$ cat config.mk
export PLATFORM = ihp-sg13g2
export DESIGN_NAME = pcie_tx_scheduler
export DESIGN_NICKNAME = d
export VERILOG_FILES = /design/src/rtl/pcie_tx_scheduler.sv
export SDC_FILE = /design/constraint.sdc
export NUM_CORES = 1
export LEC_CHECK = 0
export BUFFER_PORTS_ARGS = -buffer_cell sg13g2_buf_4
export CAP_MARGIN = 20
export CORE_MARGIN = 17
export CORE_UTILIZATION = 40
export CTS_BUF_LIST = sg13g2_buf_8
export CTS_CLUSTER_SIZE = 7
export DETAILED_ROUTE_END_ITERATION = 12
export GPL_ROUTABILITY_DRIVEN = 1
export PLACE_DENSITY = 0.89
export SYNTH_ARGS = -nofsm -noshare
export SYNTH_HDL_FRONTEND = slang
export SYNTH_SLANG_ARGS = --single-unit
$ cat constraint.sdc
create_clock -name clk -period 1.4 [get_ports clk]
set_clock_uncertainty 0.05 [all_clocks]
set_input_delay 0.21 -clock clk [delete_from_list [all_inputs] [get_ports clk]]
set_output_delay 0.21 -clock clk [all_outputs]
set_load 0.02 [all_outputs]
$ cat src/rtl/pcie_tx_scheduler.sv
// rtl/pcie_tx_scheduler.sv - TX arbiter feeding the PHY mux: ordered sets, SKP, DLLP, atomic TLPs, idle.
// Select code and beat are registered together so the mux and encoder see them aligned.
module pcie_tx_scheduler #(
  parameter int                    DATA_WIDTH   = 128,
  parameter int                    SKP_INTERVAL = 1180,
  parameter logic [DATA_WIDTH-1:0] SKP_PATTERN  = {16{8'hAA}},
  parameter logic [DATA_WIDTH-1:0] IDLE_PATTERN = '0
) (
  input  logic                  clk,
  input  logic                  reset,
  input  logic                  link_up,
  input  logic                  tlp_valid,
  input  logic [DATA_WIDTH-1:0] tlp_data,
  input  logic                  tlp_last,
  output logic                  tlp_ready,
  input  logic                  dllp_valid,
  input  logic [DATA_WIDTH-1:0] dllp_data,
  output logic                  dllp_ready,
  input  logic                  os_valid,
  input  logic [DATA_WIDTH-1:0] os_data,
  output logic                  os_ready,
  output logic [1:0]            sel,
  output logic [DATA_WIDTH-1:0] data_out,
  output logic                  skp_inserted,
  output logic                  tlp_underrun
);

  localparam int CW = (SKP_INTERVAL > 2) ? $clog2(SKP_INTERVAL) : 1;
  localparam logic [CW-1:0] SKP_LAST = CW'(SKP_INTERVAL - 1);

  localparam logic [1:0] SEL_TLP  = 2'b00;
  localparam logic [1:0] SEL_DLLP = 2'b01;
  localparam logic [1:0] SEL_OS   = 2'b10;
  localparam logic [1:0] SEL_IDLE = 2'b11;

  typedef enum logic [0:0] {
    ARB       = 1'b0,
    TLP_BURST = 1'b1
  } state_t;

  state_t                  state, state_nxt;
  logic [CW-1:0]           skp_cnt;
  logic                    skp_pending;
  logic                    skp_go;
  logic                    underrun_go;
  logic [1:0]              sel_nxt;
  logic [DATA_WIDTH-1:0]   data_nxt;

  // With the link down the burst is abandoned, so ordered sets are served as if in ARB.
  always_comb begin
    os_ready    = 1'b0;
    dllp_ready  = 1'b0;
    tlp_ready   = 1'b0;
    skp_go      = 1'b0;
    underrun_go = 1'b0;
    state_nxt   = state;
    sel_nxt     = SEL_IDLE;
    data_nxt    = IDLE_PATTERN;

    if (!reset) begin
      if (!link_up) begin
        state_nxt = ARB;
        os_ready  = os_valid;
      end else if (state == TLP_BURST) begin
        tlp_ready   = tlp_valid;
        underrun_go = !tlp_valid;
        if (tlp_valid && tlp_last)
          state_nxt = ARB;
      end else begin
        if (os_valid)
          os_ready = 1'b1;
        else if (skp_pending)
          skp_go = 1'b1;
        else if (dllp_valid)
          dllp_ready = 1'b1;
        else if (tlp_valid) begin
          tlp_ready = 1'b1;
          if (!tlp_last)
            state_nxt = TLP_BURST;
        end
      end
    end

    if (os_ready) begin
      sel_nxt  = SEL_OS;
      data_nxt = os_data;
    end else if (skp_go) begin
      sel_nxt  = SEL_OS;
      data_nxt = SKP_PATTERN;
    end else if (dllp_ready) begin
      sel_nxt  = SEL_DLLP;
      data_nxt = dllp_data;
    end else if (tlp_ready) begin
      sel_nxt  = SEL_TLP;
      data_nxt = tlp_data;
    end
  end

  always_ff @(posedge clk) begin
    if (reset) begin
      state        <= ARB;
      sel          <= SEL_IDLE;
      data_out     <= IDLE_PATTERN;
      skp_inserted <= 1'b0;
      tlp_underrun <= 1'b0;
    end else begin
      state        <= state_nxt;
      sel          <= sel_nxt;
      data_out     <= data_nxt;
      skp_inserted <= skp_go;
      tlp_underrun <= underrun_go;
    end
  end

  // An expiry on the same edge as an insertion re-arms the request rather than losing it.
  always_ff @(posedge clk) begin
    if (reset || !link_up) begin
      skp_cnt     <= '0;
      skp_pending <= 1'b0;
    end else if (skp_cnt == SKP_LAST) begin
      skp_cnt     <= '0;
      skp_pending <= 1'b1;
    end else begin
      skp_cnt <= skp_cnt + CW'(1);
      if (skp_go)
        skp_pending <= 1'b0;
    end
  end

endmodule

---- Word level (Yosys, flattened, before mapping) ----
Cells that the tools add are included.
storage, ports and cells
  register bits after elaboration ......... 145
  word-level logic and storage cells ...... 60
operators by class
  add/subtract/negate cells ............... 1
  equality and inequality tests ........... 1
  mux-type cells .......................... 39
  bitwise gates (word level) .............. 2
  reduce and logical (&&, ||, !) cells .... 9
operators by type and width
  cell                     count
  $mux W128                4
  $mux W1                  33
  $add A11 B1 Y11 const B  1
  $eq A11 B11 Y1 const B   1
  $reduce_or A3 Y1         2
  $mux W2                  2
  $reduce_or A2 Y1         2
  $logic_not A1 Y1         2
  $not A1 Y1               2
  $reduce_bool A2 Y1       1
  $logic_and A1 B1 Y1      1
  $logic_or A1 B1 Y1       1

---- Logic depth before layout (Yosys ltp) ----
Gate-level depths: netlist of run 1.
  depth in word-level cells ............... 11
  mapped depth ............................ 8

---- Least setup slack after synthesis of run 1 ----
No wires, ideal clock.
  path type ............................... in2out
  start ................................... input port reset
  end ..................................... output port dllp_ready
  data arrival time ....................... 0.854 ns
  data required time ...................... 1.140 ns
  path slack .............................. 0.286 ns
  stages on the path ...................... 6
  buffers on the path ..................... 4
  cells stage by stage .................... buf_8 nand2b_2 nor4_2 buf_8 buf_16 buf_16
on the way
  word-level cells in the longest chain between the ends .. 1
ends and longest elaborated chain
  element      RTL line  source
  from (decl)  10        input logic reset,
  $mux W1      60        if (!reset) begin
  to (decl)    18        output logic dllp_ready,
Every way passes these cells.

---- Final worst setup path of run 1 ----
  start ................................... register skp_pending
  end ..................................... output port tlp_ready
on the way
  word-level cells in the longest chain between the ends .. 5
ends and longest elaborated chain
  element                 RTL line  source
  from (decl)             43        logic skp_pending;
  from (signal assigned)  119       skp_pending <= 1'b0;
  from (signal assigned)  122       skp_pending <= 1'b1;
  from (signal assigned)  126       skp_pending <= 1'b0;
  $mux W1                 72        else if (skp_pending)
  $mux W1                 70        if (os_valid)
  $mux W1                 64        end else if (state == TLP_BURST) begin
  $mux W1                 61        if (!link_up) begin
  $mux W1                 60
  to (decl)               15        output logic tlp_ready,
Every way passes these cells.

==> reports/results.txt, run 1 <==
Slowest Stage Delay on Critical Path - 0.19 ns
RSZ-0062 raised after global routing - yes
I/O pins - 526
Syn avg cell area - 18.6 um^2
Hold Path Origin - tlp_data[56]
CP endpoint kind - primary output
Fmax - 764 MHz
Hold Crit Endpoint - data_out[56]$_SDFF_PP0_
Final net count - 1816
Fillers - 1207
Period minus WS final - 1.31 ns
Startpoint types - register
YS warnings - 1
Crit Reg-Reg Endpoint - data_out[93]$_SDFF_PP0_
Crit path arrival time - 1.05 ns
DP Area - 20900 um^2
Predominant post-synthesis flop cell - dfrbpq_1
Final setup violating endpoints - 0
First-pass GRT wire length - 61500 um
Clk root buf - buf_8
R2r startpoint - state$_SDFF_PP0_
# diodes - 0
GRT overflow - 0
Pre-CTS setup slack - -0.0517 ns
Initial Utilization - 41.2%
Max-fanout violation count - 1
CP cell instances - or3_1, a21oi_2, buf_8, buf_4, buf_4
Final WS setup - 0.0903 ns
Vias in the first global route - 7489
Path depth of the worst reg2reg path - 8
CP required - 1.14 ns
Die width - 209 um
Detailed placement HPWL - 38300 um
Drc violations - 0
WHS Path Cells - 3
Status - complete, but fails checks
Gr usage total - 13.1%
# port buffers - 525
Die area - 43500 um^2
Leak - 0.709 uW
Pins Over Slew Limit - 0
Seq cells post-synth - 145
Well Taps - 0
Worst vdd ir - 13300 uV
Final hold viol count - 0
Area Growth Syn to Fin - 82.5%
Drt wl/cell - 31.2 um
Final worst-path cycle share - 93.5%
Mapped cell area - 12200 um^2
Clock Path Buffers - 3
Worst Path Max Fanout - 6
Clock sinks - 145
DR iter-0 viols - 384
Die Y - 209 um
Worst path bufs/invs - 3
Share of cells above drive strength 1 - 43.2%
Initial antenna violation count - 0
CTS Buf Count - 49
CTS tree - built
CTS clk-pin slew, worst paths - 0.03 ns
Post-synthesis sequential area ratio - 58.2%
Core footprint - 29600 um^2
Failing checks - fanout limit
Via count - 7352
Largest delay share family, worst path - buffers and inverters
Worst rel slew slack - 88.8%
Vias per std cell - 5.11
Slew @ Worst Pin - 0.281 ns
Pin count of the biggest net entering global routing - 17
Cell area power density - 506 nW/um^2
Row count - 45
Crit-path slowest cell - dfrbpq_2
Worst min path class - input pin to register
Critical path class - register to primary output
Final ANT Viol Nets - 0
Most used cell, CP - buf_4
Gpl congestion - 0.663
Drt total wl - 44900 um
Worst skew pair latency - 0.30 ns
Syn Inst Count - 655
Maxcap violations - 0
Fin area - 22300 um^2
CTS H-tree depth - 5
DR pass1 iterations - 5
Worst reg-to-reg setup slack - 0.10 ns
Synth cell types - 28
==> cells by family after synthesis <==
group	after synthesis	synth area share (%)
and+or+nand+nor	279	18.2
AOI/OAI and AO/OA	155	13.4
DFF	145	58.2
buffers and inverters	65	8.86
xor gates and xnor gates	10	1.19
other	1	0.0595
==> final cells by class <==
| cell class | count | area, um^2 | area share [%] |
|---|---|---|---|
| Clock buffer | 49 | 1160 | 5.19 |
| Clock inverter | 15 | 81.6 | 0.367 |
| Inverter | 6 | 34.5 | 0.155 |
| Multi-Input combinational cell | 444 | 4020 | 18.1 |
| Sequential cell | 145 | 7110 | 31.9 |
| Tie cell | 145 | 1050 | 4.72 |
| Timing Repair Buffer | 634 | 8820 | 39.6 |
==> cell usage after synthesis, types with 2 or more instances <==
library cell  number  area [um^2]
nand2_1          174         1260
dfrbpq_1         145         7100
a22oi_1          128         1390
nand3_1           66          599
a21oi_1           23          209
buf_2             17          154
nor2_1            17          123
buf_1             15          109
buf_16            11          499
buf_4             10          145
buf_8              6          142
inv_1              6         32.7
xnor2_1            6         87.1
nand4_1            5         54.4
nor3_1             5         45.4
xor2_1             4         58.1
o21ai_1            3         27.2
and2_1             2         18.1
nand2b_1           2         18.1
nor2b_1            2         18.1
==> what timing repair did <==
item | in CTS | in global routing
pin swaps | 2 | 2
endpoints found under the setup margin | 3 | 11
setup buffers | 5 | 2
hold buffers | 1 | 3
resized for setup | 3 | 7
endpoints found under the hold margin | 1 | 3
==> metal layers <==
layer | up-vias | wire length (um) | GRT usage [%]
Metal3 | 223 | 20200 | 20.6
Metal5 | - | 35 | 0
Metal2 | 3276 | 22900 | 32.6
Metal4 | 4 | 1830 | 0.470
Metal1 | 3849 | - | -
==> per-stage QoR <==
step / setup TNS, ns / total power [uW] / util (%) / hold WS (ns) / instances
finish: 0 / 11300 / 75.2 / 0.0262 / 1438
global route: -0.0129 / 11600 / 75.2 / 0.000506 / 1438
CTS: 0 / 11300 / 74.9 / 0.00156 / 1433
detailed placement: -0.214 / 7350 / 70.4 / 0.266 / 1363
global placement: 0 / 7310 / 70.3 / 0.261 / 1362
floorplan: 0 / 6360 / - / 0.218 / 799
==> worst register-to-register path, stage by stage, from the launching register on <==
cell and delay, ns:
dfrbpq_1 0.23, and2_1 0.15, nor3_2 0.05, buf_4 0.09
buf_2 0.13, buf_2 0.13, buf_8 0.09, a22oi_1 0.11
nand3_1 0.14
==> placed cells by master, fill, tap and decap left out, drive strengths merged, types with 3 or more instances in the layout <==
cell / count
dlygate4sd3: 4
tiehi: 145
xnor2: 6
xor2: 4
buf: 679
dfrbpq: 145
nand2: 174
nand3: 66
nor2: 17
nor3: 5
a21oi: 23
o21ai: 3
nand2b: 3
a22oi: 128
inv: 21
nand4: 5
==> state kept, by name, summed over array words and instances (netlist names) <==
| signal | cells |
|---|---|
| skp_cnt | 11 |
| tlp_underrun | 1 |
| state | 1 |
| sel | 2 |
| skp_inserted | 1 |
| data_out | 128 |
| skp_pending | 1 |
==> report_power, final <==
part	internal [uW]	switching, uW
Clock	2590	1350
Sequential	5870	49.9
Combinational	859	557
==> worst max path at each step <==
| stage | slack (ns) | depth (start not counted) | from | to |
|---|---|---|---|---|
| finish | 0.09 | 5 | skp_pending$_SDFFE_PP0P_ | tlp_ready |
| global placement | 0.07 | 6 | os_valid | tlp_ready |
| floorplan | 0.29 | 6 | reset | dllp_ready |
| CTS | 0.004 | 5 | skp_pending$_SDFFE_PP0P_ | tlp_ready |
| global route | -0.009 | 8 | state$_SDFF_PP0_ | data_out[93]$_SDFF_PP0_ |
| detailed placement | -0.05 | 9 | reset | data_out[103]$_SDFF_PP0_ |
Power figures use the tool's default switching activity.
==> run 2: changes to the inputs <==
CORE_UTILIZATION = 44   (was 40)
PLACE_DENSITY = 0.95   (was 0.89)
REMOVE_ABC_BUFFERS = 1   (was default)
==> run 2 against run 1 <==
The flow finishes with violations (fanout limit, setup timing). Total power grew 1.4%. Fmax shrank 7.0%. Routed wire length grew 16%. Global-route usage grew 3.0 points. Die area shrank 7.6%. Cell area is the same. Setup slack lost 0.098 ns. Via count grew 13%. Sequential cell count is the same. Clock power grew 3%. Non-clock buffer count is the same. Critical path type is now register to register.
==> reports/results.txt, run 2 (synthesized netlist as in run 1, its figures left out) <==
Leak - 0.556 uW (-22%)
Initial antenna violation count - 0 (unchanged)
# port buffers - 525 (unchanged)
Crit Reg-Reg Endpoint - data_out[83]$_SDFF_PP0_
Max-fanout violation count - 1 (unchanged)
Vias in the first global route - 8091 (+8.0%)
R2r startpoint - skp_pending$_SDFFE_PP0P_
CP endpoint kind - register
Final worst-path cycle share - 101% (+7.0 points)
Clock sinks - 145 (unchanged)
Cell area power density - 513 nW/um^2 (+1.4%)
Detailed placement HPWL - 40600 um (+6.1%)
Most frequent cells in the layout - 536 x buf_4, 174 x nand2_1, 145 x tiehi
Share of cells above drive strength 1 - 44.1% (+0.90 points)
Period minus WS final - 1.41 ns (+0.0981 ns)
Die area - 40200 um^2 (-7.6%)
Clock Path Buffers - 3 (unchanged)
Logic pwr share - 12.7% (about the same)
CTS Buf Count - 49 (unchanged)
CTS tree - built
Gr usage total - 16.1% (+3.0 points)
Final setup violating endpoints - 1 (+1)
Gpl congestion - 0.626 (-5.5%)
Drt wl/cell - 36.4 um (+16%)
DR pass1 iterations - 5 (unchanged)
Sequential share of power - 51.8% (-0.7 points)
Drt total wl - 52300 um (+16%)
GRT overflow - 0 (unchanged)
Final WS setup - -0.00777 ns (-0.0981 ns)
Final Total Pwr - 11400 uW (+1.4%)
Hold Crit Endpoint - data_out[2]$_SDFF_PP0_
Worst min path class - input pin to register
Worst skew pair latency - 0.31 ns (about the same)
Area Growth Syn to Fin - 82.5% (unchanged)
Crit path arrival time - 1.53 ns (+0.48 ns)
Core footprint - 27000 um^2 (-8.9%)
Largest registers - data_out x128, skp_cnt x11, sel x2
Via count - 8304 (+13%)
DR iter-0 viols - 774 (+100%)
Max reg flops - 128 (unchanged)
Final net count - 1816 (unchanged)
CTS clk-pin slew, worst paths - 0.03 ns (about the same)
Final hold viol count - 0 (unchanged)
Maxcap violations - 0 (unchanged)
Status - complete, but fails checks
Pins Over Slew Limit - 0 (unchanged)
Psw - 2120 uW (+8.5%)
Layer with the highest usage - Metal2
Path depth of the worst reg2reg path - 8 (unchanged)
Slew @ Worst Pin - 0.303 ns (+0.0218 ns)
Clock power share - 35.5% (+0.6 points)
Well Taps - 0 (unchanged)
Die Y - 201 um (-3.9%)
Drc violations - 0 (unchanged)
Row count - 43 (-4.4%)
Largest Register - data_out
Worst Path Max Fanout - 8 (+2)
Failing checks - fanout limit, setup timing
Critical path class - register to register
Worst reg-to-reg setup slack - -0.008 ns (-0.11 ns)
Worst rel slew slack - 87.9% (-0.87 points)
Hold Path Origin - tlp_data[2]
CP required - 1.52 ns (+0.38 ns)
Metal4 usage - 1.35% (+0.88 points)
Pin count of the biggest net entering global routing - 17 (unchanged)
# diodes - 0 (unchanged)
Fin Setup TNS - -0.00777 ns (-0.00777 ns)
Routing usage on Metal2 - 41.7% (+9.1 points)
Clk root buf - buf_8
First-pass GRT wire length - 69900 um (+14%)
GR Util Metal3 - 23.5% (+2.9 points)
Vias per std cell - 5.77 (+13%)
Final ANT Viol Nets - 0 (unchanged)
Die width - 201 um (-3.9%)
Fmax - 710 MHz (-7.0%)
I/O pins - 526 (unchanged)
Initial Utilization - 45.2% (+4.0 points)
WHS Path Cells - 3 (unchanged)
Net Sw Frac - 18.5% (+1.2 points)
Worst vdd ir - 18500 uV (+39%)
CTS H-tree depth - 5 (unchanged)
Most common cell after layout, fill and taps aside - buf_4
Cell Int Power - 9320 uW (about the same)
Startpoint types - register
==> run 2: cell types whose count changed in the layout (fill, tap and decap cells not counted), sizes merged <==
cell	previous run	this run
buf	679	681
dlygate4sd3	4	2
==> run 2: critical path, cell delays in order (launching register included) <==
cell and delay [ns]:
dfrbpq_2 0.20, or3_1 0.18, a21oi_2 0.11, buf_8 0.10, buf_8 0.08, buf_2 0.10
buf_1 0.19, nand2_1 0.16, nand3_1 0.09
==> run 2: worst max-delay path by stage <==
stage                             startpoint                        to  slack [ns]
global route        skp_pending$_SDFFE_PP0P_   data_out[83]$_SDFF_PP0_       -0.08
detailed placement                  os_valid   data_out[18]$_SDFF_PP0_       -0.04
floorplan                            link_up  data_out[101]$_SDFF_PP0_       -2.83
CTS                 skp_pending$_SDFFE_PP0P_                 tlp_ready      0.0002
global placement                     link_up  data_out[103]$_SDFF_PP0_        0.09
finish              skp_pending$_SDFFE_PP0P_   data_out[83]$_SDFF_PP0_      -0.008
==> run 2: area by class of cell <==
type	count	area, um^2
fill	922	4720
sequential	145	7110
inverter	6	32.7
timing repair buffer	634	8820
multi-input combinational	444	4030
tie	145	1050
clock buffer	49	1160
clock inverter	15	81.6
==> run 2: metal layers <==
metal / vias up / routed length [um] / part of all wire [%]
Metal1: 3836 / - / -
Metal2: 3935 / 26700 / 51
Metal3: 529 / 21700 / 42
Metal4: 4 / 3830 / 7.3
Metal5: - / 82 / 0.16
==> run 2: power by group through the flow <==
stage	clock [uW]	sequential (uW)	combinational, uW
2_1_floorplan	0	6070	259
3_3_place_gp	0	5960	1340
3_5_place_dp	0	5960	1380
4_1_cts	4010	5920	1410
5_1_grt	4230	5930	1520
6_report	4060	5930	1450
==> run 2: timing repair <==
| item | 4_1_cts | 5_1_grt |
|---|---|---|
| hold endpoints to repair | 1 | 1 |
| gates resized for setup | 6 | 20 |
| endpoints found under the setup margin | 3 | 73 |
| hold buffers | 1 | 1 |
| pin swaps | 1 | 4 |
| setup buffers | 3 | 6 |
==> run 2: per-stage QoR <==
step / util (%) / std cells / hold WS (ns) / area [um^2] / worst slack (ns)
after floorplan: - / 740 / 0.213 / 12200 / -2.83
after global placement: 77.0 / 1361 / 0.260 / 20800 / 0.0856
after detailed placement: 77.1 / 1363 / 0.273 / 20800 / -0.0431
after CTS: 82.0 / 1431 / 0.00422 / 22100 / 0.000177
after global routing: 82.5 / 1438 / -0.000111 / 22300 / -0.0780
final: 82.5 / 1438 / 0.0154 / 22300 / -0.00777
==> run 3: changes to the inputs <==
--- a/config.mk
+++ b/config.mk
@@ -10,3 +10,3 @@
 export CORE_MARGIN = 17
-export CORE_UTILIZATION = 44
+export CORE_UTILIZATION = 47
 export CTS_BUF_LIST = sg13g2_buf_8
==> constraint.sdc (replaced) <==
create_clock -name clk -period 1.65 [get_ports clk]
set_clock_uncertainty 0.05 [all_clocks]
set_input_delay 0.165 -clock clk [delete_from_list [all_inputs] [get_ports clk]]
set_output_delay 0.165 -clock clk [all_outputs]
set_load 0.02 [all_outputs]
==> run 3 against run 2 <==
Utilization rose by 9.0 points. Setup slack improved by 0.027 ns. Clock-buffer cell count stayed put. Highest routed layer unchanged. Clock power is 13% lower. Sequential share of layout area fell by 1.5 points. The flow finishes with violations (fanout limit).
==> reports/results.txt, run 3 (synthesized netlist as in run 1, its figures left out) <==
Initial antenna violation count - 0 (unchanged)
Drt wl/cell - 44.0 um (+21%)
Die width - 195 um (-2.7%)
Final net count - 1891 (+4.1%)
Final setup violating endpoints - 0 (-1)
Status - complete, but fails checks
DR iter-0 viols - 1405 (+82%)
Drc violations - 0 (unchanged)
Sequential share of power - 50.3% (-1.5 points)
Final hold viol count - 0 (unchanged)
Final worst-path cycle share - 98.9%
Pin count of the biggest net entering global routing - 17 (unchanged)
Share of cells above drive strength 1 - 40.1% (-4.0 points)
Die area - 38100 um^2 (-5.3%)
R2r startpoint - skp_pending$_SDFFE_PP0P_
Final Total Pwr - 10000 uW (-12%)
Slew @ Worst Pin - 0.380 ns (+0.0770 ns)
WHS Path Cells - 3 (unchanged)
I/O pins - 526 (unchanged)
Period minus WS final - 1.63 ns
Max reg flops - 128 (unchanged)
Crit path arrival time - 1.77 ns (+0.24 ns)
Critical Path Start - tlp_valid
CP endpoint kind - register
Gpl congestion - 0.650 (+3.8%)
Largest registers - data_out x128, skp_cnt x11, sel x2
Clock Path Buffers - 3 (unchanged)
Leak - 0.445 uW (-20%)
Seq. cell area - 7100 um^2 (about the same)
Detailed placement HPWL - 41500 um (+2.2%)
Path depth of the worst reg2reg path - 8 (unchanged)
Pins Over Slew Limit - 0 (unchanged)
Final ANT Viol Nets - 0 (unchanged)
Worst reg-to-reg setup slack - 0.03 ns (+0.04 ns)
# diodes - 0 (unchanged)
Fin area - 23400 um^2 (+4.9%)
Well Taps - 0 (unchanged)
Hold Path Origin - tlp_data[124]
Fin Setup TNS - 0 ns (+0.00777 ns)
Critical path class - input pin to register
Worst skew pair latency - 0.31 ns (about the same)
GRT overflow - 0 (unchanged)
WL Metal2 - 30900 um (+16%)
Failing checks - fanout limit
CTS clk-pin slew, worst paths - 0.03 ns (about the same)
RSZ-0062 raised after global routing - yes
Cell Int Power - 8000 uW (-14%)
Worst rel slew slack - 84.9% (-3.1 points)
# port buffers - 525 (unchanged)
Most common cell after layout, fill and taps aside - buf_4
CP required - 1.79 ns (+0.27 ns)
CTS Buf Count - 49 (unchanged)
Die Y - 195 um (-2.7%)
Net Sw Frac - 20.2% (+1.6 points)
CTS tree - built
Fmax - 613 MHz
Core footprint - 25500 um^2 (-5.4%)
Area Growth Syn to Fin - 91.5%
Gr usage total - 21.5% (+5.3 points)
Startpoint types - input pin
Initial Utilization - 47.8% (+2.6 points)
Worst Path Max Fanout - 8 (unchanged)
Drt total wl - 66600 um (+27%)
Worst min path class - input pin to register
Cell area power density - 429 nW/um^2 (-17%)
Clk root buf - buf_8
Worst vdd ir - 13200 uV (-29%)
Maxcap violations - 0 (unchanged)
Logic pwr share - 14.2% (+1.5 points)
Crit Reg-Reg Endpoint - data_out[110]$_SDFF_PP0_
Largest Register - data_out
Most frequent cells in the layout - 534 x buf_4, 174 x nand2_1, 145 x dfrbpq_1, 145 x tiehi, 128 x a22oi_1
Multi-input gate area - 4020 um^2 (-0.18%)
Via count - 9956 (+20%)
Clock power share - 35.5% (about the same)
CTS H-tree depth - 5 (unchanged)
DP Area - 20600 um^2 (-1.1%)
Clock sinks - 145 (unchanged)
Metal3 WL - 25400 um (+17%)
Row count - 42 (-2.3%)
DR pass1 iterations - 5 (unchanged)
First-pass GRT wire length - 87100 um (+25%)
Hold Crit Endpoint - data_out[124]$_SDFF_PP0_
Max-fanout violation count - 1 (unchanged)
Fillers - 598 (-35%)
Psw - 2020 uW (-4.7%)
Routed wl Metal4 - 9970 um (+160%)
Vias in the first global route - 9083 (+12%)
Vias per std cell - 6.58 (+14%)
[run 3: changes by cell type in the layout (fill, tap and decap cells not counted), moves of 9 or more]
cell,before,now
buf_1,55,66
buf_2,25,16
buf_8,65,53
dlygate4sd3_1,2,89
[run 3: metrics by stage]
step,cells,hold WS (ns),setup WS [ns],utilization (%)
global route,1513,0.00687,-0.0512,91.6
floorplan,740,0.168,-2.58,-
detailed placement,1357,0.273,0.210,80.6
CTS,1507,0.0000736,0.0234,90.9
finish,1513,0.00420,0.0187,91.6
global placement,1357,0.260,0.245,80.6
[run 3: worst max-delay path, stage by stage]
cell and delay, ns:
dlygate4sd3_1 0.36, buf_4 0.10, nand3b_1 0.09, a21oi_1 0.11, buf_2 0.13, buf_4 0.13, buf_2 0.15, nand2_1 0.11
nand2_1 0.06, dlygate4sd3_1 0.37
[run 3: what timing repair did]
action	4_1_cts	5_1_grt
endpoints found under the setup margin	0	6
setup buffers	0	3
endpoints found under the hold margin	69	3
hold buffers	86	3
resized for setup	0	17
[run 3: per-layer routing]
layer	track usage, %	share of wire, %	vias to the layer above
Metal1	-	-	3994
Metal3	28.2	38	1052
Metal5	0	0.46	-
Metal4	6.80	15	41
Metal2	54.9	46	4869
[run 3: power groups by stage]
stage	sequential, uW	clock (uW)	combinational (uW)
floorplan	5150	0	220
global placement	5050	0	1130
detailed placement	5060	0	1160
CTS	5030	3410	1320
global route	5040	3670	1470
finish	5040	3550	1430
[run 3: how the worst max path moves through the flow]
stage | endpoint | slack [ns]
5_1_grt | data_out[110]$_SDFF_PP0_ | -0.05
3_5_place_dp | data_out[71]$_SDFF_PP0_ | 0.21
4_1_cts | dllp_ready | 0.02
2_1_floorplan | data_out[101]$_SDFF_PP0_ | -2.58
6_report | data_out[66]$_SDFF_PP0_ | 0.02
3_3_place_gp | data_out[81]$_SDFF_PP0_ | 0.25
[run 3: final cells by class]
type	instances	share of cell area, %
Clock buffer	49	4.94
Clock inverter	15	0.349
Tie cell	145	4.50
Sequential cell	145	30.4
Inverter	6	0.140
Multi-Input combinational cell	444	17.2
Timing Repair Buffer	709	42.5
